### src/rtl/dmem_store_unit.sv
// Store-side data-memory interface. Accepts one SB/SH/SW store from execute,
// aligns rs2 onto byte lanes with strobes, runs a req/ready/valid handshake
// to data memory while stalling the pipeline, rejects misaligned or illegal
// stores with a fault pulse, and aborts a hung access with a watchdog.
module dmem_store_unit #(
   parameter int unsigned MAX_WAIT   = 16,
   parameter logic [31:0] RESET_ADDR = 32'h0000_0000
) (
   input  logic        clk,
   input  logic        reset,
   input  logic        req_valid,
   output logic        req_ready,
   input  logic [2:0]  req_funct3,
   input  logic [31:0] req_addr,
   input  logic [31:0] req_wdata,
   output logic [31:0] dmem_write_address,
   output logic [31:0] dmem_write_data,
   output logic [3:0]  dmem_write_byte,
   output logic        dmem_write_req,
   input  logic        dmem_write_ready,
   input  logic        dmem_write_valid,
   output logic        store_stall,
   output logic        store_fault,
   output logic [31:0] store_exc_addr,
   output logic        timeout
);

   typedef enum logic [1:0] {
      S_IDLE,
      S_REQ,
      S_WAIT
   } state_t;

   // Last counter value the watchdog tolerates before aborting.
   localparam logic [7:0] LAST_CNT = 8'(MAX_WAIT - 1);

   state_t     state;
   logic [7:0] wait_cnt;

   logic        legal;
   logic [31:0] lane_data;
   logic [3:0]  lane_strb;

   assign req_ready   = (state == S_IDLE);
   assign store_stall = (state != S_IDLE);

   // Decode store width: legality check and lane-aligned data/strobes.
   always_comb begin
      // NOTE: every output gets a default first so no path leaves it unassigned,
      // which would otherwise infer a latch.
      legal     = 1'b0;
      lane_data = req_wdata;
      lane_strb = 4'b0000;
      case (req_funct3)
         3'b000: begin
            legal     = 1'b1;
            lane_data = {4{req_wdata[7:0]}};
            lane_strb = 4'b0001 << req_addr[1:0];
         end
         3'b001: begin
            legal     = ~req_addr[0];
            lane_data = {2{req_wdata[15:0]}};
            lane_strb = req_addr[1] ? 4'b1100 : 4'b0011;
         end
         3'b010: begin
            legal     = (req_addr[1:0] == 2'b00);
            lane_data = req_wdata;
            lane_strb = 4'b1111;
         end
         default: begin
            legal = 1'b0;
         end
      endcase
   end

   // Transaction FSM with registered memory-side outputs and status pulses.
   always_ff @(posedge clk) begin
      // NOTE: sequential state uses non-blocking assignments only, so every
      // register in this block sees the pre-edge values of the others.
      if (reset) begin
         state              <= S_IDLE;
         wait_cnt           <= 8'd0;
         dmem_write_address <= 32'd0;
         dmem_write_data    <= 32'd0;
         dmem_write_byte    <= 4'd0;
         dmem_write_req     <= 1'b0;
         store_fault        <= 1'b0;
         timeout            <= 1'b0;
         store_exc_addr     <= RESET_ADDR;
      end else begin
         store_fault <= 1'b0;
         timeout     <= 1'b0;
         case (state)
            S_IDLE: begin
               if (req_valid) begin
                  if (legal) begin
                     dmem_write_address <= {req_addr[31:2], 2'b00};
                     dmem_write_data    <= lane_data;
                     dmem_write_byte    <= lane_strb;
                     dmem_write_req     <= 1'b1;
                     wait_cnt           <= 8'd0;
                     state              <= S_REQ;
                  end else begin
                     store_fault    <= 1'b1;
                     store_exc_addr <= req_addr;
                  end
               end
            end
            S_REQ: begin
               if (dmem_write_ready && dmem_write_valid) begin
                  dmem_write_req  <= 1'b0;
                  dmem_write_byte <= 4'd0;
                  state           <= S_IDLE;
               end else if (wait_cnt == LAST_CNT) begin
                  dmem_write_req  <= 1'b0;
                  dmem_write_byte <= 4'd0;
                  timeout         <= 1'b1;
                  store_exc_addr  <= dmem_write_address;
                  state           <= S_IDLE;
               end else if (dmem_write_ready) begin
                  dmem_write_req <= 1'b0;
                  wait_cnt       <= wait_cnt + 8'd1;
                  state          <= S_WAIT;
               end else begin
                  wait_cnt <= wait_cnt + 8'd1;
               end
            end
            S_WAIT: begin
               if (dmem_write_valid) begin
                  dmem_write_byte <= 4'd0;
                  state           <= S_IDLE;
               end else if (wait_cnt == LAST_CNT) begin
                  dmem_write_byte <= 4'd0;
                  timeout         <= 1'b1;
                  store_exc_addr  <= dmem_write_address;
                  state           <= S_IDLE;
               end else begin
                  wait_cnt <= wait_cnt + 8'd1;
               end
            end
            default: begin
               dmem_write_req  <= 1'b0;
               dmem_write_byte <= 4'd0;
               state           <= S_IDLE;
            end
         endcase
      end
   end

endmodule

### config.mk
export PLATFORM = asap7
export DESIGN_NAME = dmem_store_unit
export DESIGN_NICKNAME = d
export VERILOG_FILES = /design/src/rtl/dmem_store_unit.sv
export SDC_FILE = /design/constraint.sdc
export NUM_CORES = 1
export LEC_CHECK = 0
export ABC_AREA = 1
export ABC_CLOCK_PERIOD_IN_PS = 255
export BUFFER_PORTS_ARGS = -buffer_cell BUFx2_ASAP7_75t_R
export CAP_MARGIN = 25
export CORE_UTILIZATION = 49
export CORNER = TC
export DETAILED_ROUTE_END_ITERATION = 6
export GPL_ROUTABILITY_DRIVEN = 1
export PLACE_DENSITY = 0.78
export REMOVE_ABC_BUFFERS = 1
export SKIP_LAST_GASP = 1
export SLEW_MARGIN = 20
export SYNTH_ARGS = -nofsm -noshare
export SYNTH_HDL_FRONTEND = slang
export SYNTH_SLANG_ARGS = --single-unit
### constraint.sdc
# times in ps, capacitances in fF
create_clock -name clk -period 255 [get_ports clk]
set_input_delay 0 -clock clk [delete_from_list [all_inputs] [get_ports clk]]
set_output_delay 0 -clock clk [all_outputs]
set_load 10 [all_outputs]
==> summary.txt, run 1 <==
Finish
  – Layout area overhead: 39.36%
  – Final non-filler cell total: 1274
  – Nets@finish: 1244
  – # diodes: 0
  – Post-layout util: 70.29%
  – Ratio of cells with drive above 1 in the final layout: 42.09%

Synthesis
  – Adder-Cell Fraction of Synth Area: 0%
  – Simple-gate share of the synthesized area: 16.69%
  – Post-synth ARST share: 0%
  – Most used DFF post-synth: DFFHQNx1
  – Combinational family with the most area after synthesis: compound AO/OA/AOI/OAI gates
  – Post-synth top cells: INVx1 (157), AOI21x1 (114), DFFHQNx1 (111), AO21x1 (99), OAI21x1 (64)
  – Area contributors post-synth: DFFHQNx1 (36%), AOI21x1 (15%), AO21x1 (9.6%)
  – Post-synthesis register bit count: 111
  – Register area share after synthesis: 35.93%
  – Compound-Gate Fraction of Synth Area: 33.60%
  – Synth top area share: 35.93%
  – Mapped Cells: 778
  – Count leader, synth: INVx1
  – Count of different cell masters after synthesis: 27
  – Number of synthesis warnings: 1
  – Post-Syn Area per Cell: 0.1158 um^2
  – XOR/XNOR Fraction of Synth Area: 0.7121%
  – Synth area leader: DFFHQNx1
  – Synth Cell Area: 90.09 um^2

Die
  – Starting Density: 50.44%
  – Die span in y: 15.56 um
  – Ports: 177
  – Die width: 15.56 um
  – DIE AREA: 242.1 um^2
  – Row count: 49
  – Core Area: 178.6 um^2

Critical path
  – CP cell instances: XOR2x2 > NAND2x2 > NAND2x2 > BUFx12f > OAI21x1 > AOI21x1
  – Internal reg-to-reg setup slack: -15 ps
  – Crit path kind: flip-flop to flip-flop
  – Worst setup startpoint: state[1]
  – CP max FO: 32
  – Arrival time worst endpoint: 322 ps
  – Largest stage delay on the critical path: 79 ps
  – Worst Setup Start Kind: flip-flop
  – Crit path top cell by count: NAND2x2
  – Req. time, crit path: 307 ps
  – Critical-path top delay cell: DFFHQNx2
  – RR Startpoint: state[1]
  – Crit end category: flip-flop
  – FF-to-FF path depth: 6

Timing
  – Worst-margin pin slew: 121.4 ps
  – Worst rel slew slack: 62.05%
  – Max Fclk: 3700 MHz
  – Final hold vios: 0
  – Unrepaired setup endpoints after global routing: true
  – TNS Setup: -248.9 ps
  – Final setup violation count: 46
  – Ratio of final minimum period to clock period: 106.0%
  – Min Hold Slack: 2.687 ps
  – Final setup margin: -15.28 ps
  – Post-layout min period: 270.3 ps
  – Final Skew: 5.143 ps
  – Slew Limit Fails: 0

Pwr
  – Sequential share of power: 39.6%
  – Clock power frac: 23.1%
  – Sw Ratio: 36.55%
  – Combinational power share: 37.3%
  – PwrDens: 11750 nW/um^2
  – P_leak: 116.9 nW
  – NetSw: 0.5394 mW
  – Peak VDD IR: 5.093 mV
  – Total internal power: 0.9362 mW

Global route
  – Largest net degree at the start of global routing: 59
  – GRT Residual Overflow: 0
  – Global-route wire length before repair: 3564 um
  – Tot GR Track Use: 11.17%
  – Vias in the first global route: 7714

Detailed routing
  – Wire per inst: 1.764 um
  – M4 WL: 273 um
  – Vias per Instance: 6.211
  – Wire length on M2: 770 um
  – M3 WL: 1118 um
  – Final ANT Viol Nets: 0
  – DR vias: 7913
  – Detailed-route DRC error count: 0
  – Total routed wirelength: 2247 um
  – Highest Signal Layer: M5
  – Starting DRT DRC Count: 143
  – DRT Pass-1 Iters: 4

Clock network
  – Skew-Pair Late Insertion Delay: 68 ps
  – Clk pin slew, worst setup/hold paths: 32 ps
  – CTS sink count: 111
  – CTS H-tree depth: 3
  – Number of buffers created by CTS: 9
  – CTS max path bufs: 2
  – Clock Root Buffer: BUFx4
  – CTS tree: done

Run status
  – Failing checks: negative setup slack
  – Status: finished, violations left

Placed design
  – Placer Congestion: 0.5684
  – Placed cells: 1044
  – Port Buffers: 174
  – Detail Placement HPWL: 1440 um

Min path
  – Hold path start: req_addr[26]
  – Hold depth: 6
  – Hold Path Class: input port to flip-flop

Flow run
  – Number of max-cap violations: 0
-- power by group through the flow --
stage                     registers, mW  clock network (mW)  logic [mW]
after floorplan                   0.605                   0       0.358
after global placement            0.606                   0       0.475
after detailed placement          0.607                   0       0.478
after CTS                         0.584               0.344       0.530
after global routing              0.586               0.357       0.570
final                             0.584               0.341       0.550
-- cell usage in the layout (no fill, tap or decap) --
cell type  netlist  routed
DFFHQNx1       111     109
DFFHQNx2         0       2
INVx1          157     156
BUFx12f          1       5
AND4x1           1       1
NOR2x2           2       3
AO21x1          99      99
NOR2x1          63      62
OAI21x1         64      64
BUFx3           13      38
XOR2x2           4       4
NAND2x1         55      51
AND3x1          11      11
OR3x1            9       9
BUFx2           33     376
NAND3x1          2       2
AND2x2          16      16
BUFx6f           5      12
BUFx4            0       9
BUFx24           0       2
OA21x2           6       6
AND5x1           1       1
AO31x2           1       1
INVx5            1       1
TIELOx1          1       2
AND2x4           1       1
NAND3x2          1       1
BUFx4f           0       3
AOI21x1        114     114
NAND2x2          2       6
BUFx10           0       4
INVx2            4       5
-- area by class of cell --
| class | count | area, um^2 |
|---|---|---|
| multi-input cells | 452 | 46.23 |
| well taps | 98 | 2.858 |
| fillers | 851 | 53.06 |
| tie cells | 2 | 0.08748 |
| inverters | 162 | 7.217 |
| flip-flops and latches | 111 | 32.40 |
| clock buffers | 15 | 2.260 |
| repair buffers | 434 | 34.50 |
-- per-stage QoR --
stage / power (mW) / area (um^2) / setup slack, ps
finish: 1.476 / 125.5 / -15.28
global route: 1.514 / 125.5 / -17.20
detailed placement: 1.085 / 106.2 / -4.059
CTS: 1.458 / 123.0 / -5.497
floorplan: 0.9634 / 85.60 / -502.9
global placement: 1.082 / 106.2 / -1.744
-- sequential cells by signal, summed over array words and instances (netlist names), 2 cells and up --
register            flops
dmem_write_address     30
dmem_write_byte         4
dmem_write_data        32
state                   2
store_exc_addr         32
wait_cnt                8
-- critical path: cells and delay by family (launching register included) --
family,cells,cell delay (ps)
flip-flops,1,79
XOR/XNOR,1,53
buffers and inverters,1,26
AND/OR/NAND/NOR,2,33
AO/OA/AOI/OAI,2,35
-- per-layer routing --
metal | vias to the layer above | track usage (%)
M1 | 3219 | -
M2 | 4092 | 23.22
M3 | 517 | 23.45
M4 | 85 | 4.090
M5 | 0 | 3.477
M6 | 0 | 0
M7 | - | 0
-- worst paths after layout --
kind | end
setup / recovery | store_exc_addr[2]
hold / removal | dmem_write_address[26]
setup reg to reg | store_exc_addr[2]
hold reg to reg | dmem_write_data[9]
-- cell families after synthesis --
kind of cell | Yosys count
flip-flops | 111
AND/OR/NAND/NOR | 164
other | 1
buffers and inverters | 214
XOR/XNOR | 4
AO/OA/AOI/OAI | 284
-- repair_timing --
action / CTS / global route
pin swaps: 1 / 14
setup endpoints to repair: 42 / 90
setup buffers: 0 / 13
hold buffers: 198 / 3
hold endpoints to repair: 111 / 3
gates cloned: 0 / 2
gates resized for setup: 2 / 22
No activity file was read; power rests on OpenSTA's default activity.
==> run 2, diff against run 1 <==
CORE_ASPECT_RATIO = 1.25   (was unset)
SETUP_SLACK_MARGIN = 50.0   (was unset)
==> run 2 against run 1 <==
Against the previous run:
- the run still ends with negative setup slack unresolved
- clock skew shrank 0.61 ps
- sequential share of layout area decreased by 0.23 points
- register-to-register slack gained 11 ps
- cell area grew 0.85%
- hold slack worse by 1.1 ps
- worst setup slack better by 11 ps
- sequential cell count unchanged
- core utilization grew 0.19 points
- non-clock buffer count rose by 12
- first-iteration DRC count shrank 57%
- power fell by 1.5%
- clock power down 7.0%
==> summary.txt, run 2 (synthesis results as in run 1) <==
Run status
  – Status: finished, violations left
  – Failing checks: negative setup slack

Timing
  – Final setup margin: -4.634 ps
  – Worst-margin pin slew: 147.5 ps
  – Post-layout min period: 259.6 ps
  – Max Fclk: 3852 MHz
  – Slew Limit Fails: 0
  – Ratio of final minimum period to clock period: 101.8%
  – Worst rel slew slack: 53.89%
  – Final hold vios: 0
  – Final setup violation count: 32
  – Final Skew: 4.531 ps
  – TNS Setup: -47.48 ps
  – Unrepaired setup endpoints after global routing: true

Finish
  – Final instance area: 126.6 um^2
  – Commonest non-fill, non-tap cells in the layout: BUFx2 (393), INVx1 (155), AOI21x1 (114)
  – Ratio of cells with drive above 1 in the final layout: 43.23%
  – Top Registers: dmem_write_data: 32 flops, store_exc_addr: 32 flops, dmem_write_address: 30 flops
  – Layout area overhead: 40.54%
  – Fillers: 832
  – Most common cell after layout, fill and taps aside: BUFx2
  – # diodes: 0
  – Nets@finish: 1256
  – Post-layout util: 70.49%

Clock network
  – CTS tree: done
  – CTS H-tree depth: 3
  – CTS max path bufs: 2
  – Skew-Pair Late Insertion Delay: 68 ps
  – Clk pin slew, worst setup/hold paths: 32 ps
  – CTS sink count: 111
  – Number of buffers created by CTS: 9
  – Clock Root Buffer: BUFx4

Detailed routing
  – Detailed-route DRC error count: 0
  – Final ANT Viol Nets: 0
  – Wire length on M2: 713 um
  – M3 WL: 1144 um
  – DR vias: 7916
  – Vias per Instance: 6.094
  – Total routed wirelength: 2183 um
  – Starting DRT DRC Count: 62
  – DRT Pass-1 Iters: 4
  – M4 WL: 232 um
  – Wire per inst: 1.681 um

Flow run
  – Number of max-cap violations: 0

Critical path
  – CP max FO: 21
  – Crit path kind: flip-flop to flip-flop
  – Worst Setup Start Kind: flip-flop
  – Crit end category: flip-flop
  – Req. time, crit path: 310 ps
  – Arrival time worst endpoint: 314 ps
  – Internal reg-to-reg setup slack: -5 ps

Global route
  – GRT Residual Overflow: 0
  – Largest net degree at the start of global routing: 64
  – Global-route wire length before repair: 3497 um
  – Tot GR Track Use: 11.03%
  – Vias in the first global route: 7724

Die
  – Starting Density: 50.15%
  – Row count: 55
  – Core Area: 179.6 um^2
  – Die span in y: 17.16 um
  – Ports: 177
  – DIE AREA: 242.4 um^2
  – Die width: 14.13 um

Placed design
  – DP Area: 106.3 um^2
  – Placer Congestion: 0.5617
  – Detail Placement HPWL: 1375 um
  – Pre-CTS setup slack: -8.074 ps
  – Port Buffers: 174

Pwr
  – PwrDens: 11480 nW/um^2
  – Peak VDD IR: 4.428 mV
  – Total power: 1.454 mW
  – P_leak: 115.6 nW

Min path
  – Hold Path Class: input port to flip-flop
-- run 2: cell count changes in the layout (fill, tap and decap cells not counted), sizes merged --
cell,previous run,this run
INV,162,165
BUF,449,458
CKINVDC,0,1
-- run 2: report_power, final --
| group | switching [mW] | internal (mW) |
|---|---|---|
| registers | 0.0173 | 0.567 |
| logic | 0.353 | 0.199 |
| clock network | 0.181 | 0.136 |
| total | 0.552 | 0.902 |
-- run 2: cell type report --
| class | count | area (um^2) | share of cell area (%) |
|---|---|---|---|
| Timing Repair Buffer | 446 | 34.86 | 27.53 |
| Clock inverter | 4 | 0.5832 | 0.4606 |
| Tie cell | 2 | 0.08748 | 0.06909 |
| Tap cell | 110 | 3.208 | 2.533 |
| Multi-Input combinational cell | 452 | 46.54 | 36.76 |
| Inverter | 162 | 7.275 | 5.746 |
| Sequential cell | 111 | 32.38 | 25.58 |
| Clock buffer | 12 | 1.677 | 1.324 |
-- run 2: path summary, 6_finish.rpt --
check                      startpoint               endpoint  cells after the start
setup / recovery             state[0]     dmem_write_data[7]                      7
hold / removal            req_addr[9]  dmem_write_address[9]                      6
setup reg to reg             state[0]     dmem_write_data[7]                      7
hold reg to reg   dmem_write_data[10]    dmem_write_data[10]                      1
-- run 2: metal layers --
metal / global-route usage [%] / vias up / part of all wire [%]
M1: - / 3244 / -
M2: 21.58 / 4112 / 33
M3: 24.03 / 456 / 52
M4: 3.869 / 104 / 11
M5: 3.997 / 0 / 4.3
M6: 0 / 0 / 0
M7: 0 / - / 0
-- run 2: timing repair --
item / in CTS / in global routing
hold endpoints to repair: 111 / 7
setup buffers: 2 / 4
setup endpoints to repair: 112 / 112
gates resized for setup: 26 / 8
hold buffers: 215 / 7
pin swaps: 8 / 16
gates cloned: 0 / 1
-- run 2: per-stage QoR --
step	cells	hold WS, ps
6_report	1299	1.623
5_1_grt	1299	0.2433
4_1_cts	1287	-11.21
3_5_place_dp	1054	28.05
3_3_place_gp	1054	27.96
2_1_floorplan	727	-5.291
-- run 2: worst max-delay path: stages, from the launching register on --
cell	delay, ps
DFFHQNx1	78
AND2x4	32
INVx5	7
AOI21x1	19
NAND2x2	23
BUFx6f	32
AO21x1	33
AOI21x1	14
==> run 3, diff against run 2 <==
CTS_CLUSTER_DIAMETER = 10   (was unset)
PLACE_DENSITY = 0.77   (was 0.78)
==> run 3 against run 2 <==
Against the previous run:
- the flow still finishes with violations (negative setup slack)
- wire length grew 3.0%
- register-to-register slack worse by 12 ps
- cell area is 2.7% higher
- first-iteration DRC count rose by 44%
- critical path depth did not move
- largest power group unchanged
==> summary.txt, run 3 (synthesis results as in run 1) <==
Run status
  – Status: finished, violations left
  – Failing checks: negative setup slack

Timing
  – Unrepaired setup endpoints after global routing: true
  – Final Skew: 5.182 ps
  – TNS Setup: -443.5 ps
  – Final setup violation count: 80
  – Worst-margin pin slew: 85.40 ps
  – Ratio of final minimum period to clock period: 106.6%
  – Worst rel slew slack: 73.31%
  – Post-layout min period: 271.8 ps
  – Final hold vios: 0
  – Min Hold Slack: 4.108 ps
  – Slew Limit Fails: 0
  – Final setup margin: -16.82 ps
  – Max Fclk: 3679 MHz

Detailed routing
  – Final ANT Viol Nets: 0
  – Wire per inst: 1.699 um
  – Total routed wirelength: 2249 um
  – Starting DRT DRC Count: 89
  – Detailed-route DRC error count: 0
  – Vias per Instance: 6.103
  – DRT Pass-1 Iters: 4
  – DR vias: 8080

Die
  – Row count: 55
  – Die span in y: 17.16 um
  – Die width: 14.13 um
  – DIE AREA: 242.4 um^2
  – Starting Density: 50.15%
  – Ports: 177
  – Core Area: 179.6 um^2

Global route
  – M3 usage: 23.67%
  – GR peak layer: M3
  – Global-route wire length before repair: 3524 um
  – Vias in the first global route: 7672
  – M2 usage: 22.43%
  – Largest net degree at the start of global routing: 34
  – M4 usage: 4.002%
  – Tot GR Track Use: 11.13%
  – GRT Residual Overflow: 0

Clock network
  – Clock Root Buffer: BUFx4
  – CTS max path bufs: 2
  – Skew-Pair Late Insertion Delay: 69 ps
  – Number of buffers created by CTS: 9
  – CTS tree: done
  – CTS H-tree depth: 3
  – Clk pin slew, worst setup/hold paths: 33 ps
  – CTS sink count: 111

Pwr
  – Total internal power: 0.9340 mW
  – Total power: 1.489 mW
  – Clock power frac: 22.6%
  – Sw Ratio: 37.28%
  – NetSw: 0.5553 mW
  – Sequential share of power: 39.2%
  – PwrDens: 11450 nW/um^2
  – Peak VDD IR: 4.283 mV
  – P_leak: 122.9 nW
  – Combinational power share: 38.3%

Critical path
  – CP max FO: 32
  – Largest stage delay on the critical path: 77 ps
  – Worst Setup Start Kind: flip-flop
  – Arrival time worst endpoint: 325 ps
  – Critical-path top delay cell: DFFHQNx1
  – CP Buf/Inv Count: 3
  – Crit path kind: flip-flop to flip-flop
  – Req. time, crit path: 308 ps
  – CP cell instances: AND2x4 > INVx5 > AOI21x1 > BUFx3 > BUFx12f > OAI21x1 > AOI21x1
  – Crit-path leading delay family: flip-flops
  – Crit path top cell by count: AOI21x1
  – Crit end category: flip-flop

Min path
  – Hold Path Class: input port to flip-flop

Placed design
  – Port Buffers: 174
  – Placer Congestion: 0.5513
  – Detail Placement HPWL: 1407 um

Flow run
  – Number of max-cap violations: 0

Finish
  – Ratio of cells with drive above 1 in the final layout: 44.07%
  – Post-layout util: 72.40%
  – Layout area overhead: 44.36%
  – Most common cell after layout, fill and taps aside: BUFx2
  – # diodes: 0
  – Commonest non-fill, non-tap cells in the layout: BUFx2 (397), INVx1 (156), AOI21x1 (114)
  – Nets@finish: 1281
  – Top Registers: dmem_write_data: 32 flops, store_exc_addr: 32 flops, dmem_write_address: 30 flops
## run 3: worst paths after layout
path	from	to	slack [ps]	cells past startpoint
worst max register to register	state[1]	store_exc_addr[18]	-17	7
worst max-delay path	state[1]	store_exc_addr[18]	-17	7
worst min-delay path	req_wdata[7]	dmem_write_data[7]	4	6
worst min register to register	dmem_write_data[18]	dmem_write_data[18]	52	1
## run 3: metrics by stage
step,setup slack [ps],area (um^2),cells
2_1_floorplan,-502.9,85.60,727
3_3_place_gp,0.1071,107.2,1060
3_5_place_dp,-2.693,107.2,1060
4_1_cts,1.350,127.5,1304
5_1_grt,-15.75,130.1,1324
6_report,-16.82,130.1,1324
## run 3: worst reg2reg max path, stage by stage, from the launching register on
cell      delay [ps]
DFFHQNx1          77
AND2x4            30
INVx5              7
AOI21x1           26
BUFx3             32
BUFx12f           27
OAI21x1           44
AOI21x1           13
## run 3: what timing repair did
action	4_1_cts	5_1_grt
endpoints found under the setup margin	111	111
endpoints found under the hold margin	104	6
gates resized for setup	26	21
hold buffers	218	7
cloned	1	2
setup buffers	9	11
pin swaps	15	22
## run 3: cell type report
cell class | instances | area, um^2
clock buffers | 12 | 1.866
clock inverters | 4 | 0.5686
fillers | 799 | 49.57
inverters | 162 | 7.261
multi-input cells | 453 | 46.61
flip-flops and latches | 111 | 32.37
well taps | 110 | 3.208
tie cells | 2 | 0.08748
repair buffers | 470 | 38.08
## run 3: per-layer routing
metal | wire (um) | up-vias
M1 | - | 3295
M2 | 747 | 4202
M3 | 1163 | 493
M4 | 251 | 90
M5 | 87 | 0
M6 | 0 | 0
M7 | 0 | -
## run 3: power by group through the flow
| stage | Clock (mW) | Sequential (mW) | Combinational, mW |
|---|---|---|---|
| 6_report | 0.336 | 0.584 | 0.570 |
| 5_1_grt | 0.353 | 0.586 | 0.590 |
| 4_1_cts | 0.339 | 0.583 | 0.552 |
| 3_5_place_dp | 0 | 0.606 | 0.484 |
| 3_3_place_gp | 0 | 0.606 | 0.482 |
| 2_1_floorplan | 0 | 0.605 | 0.358 |
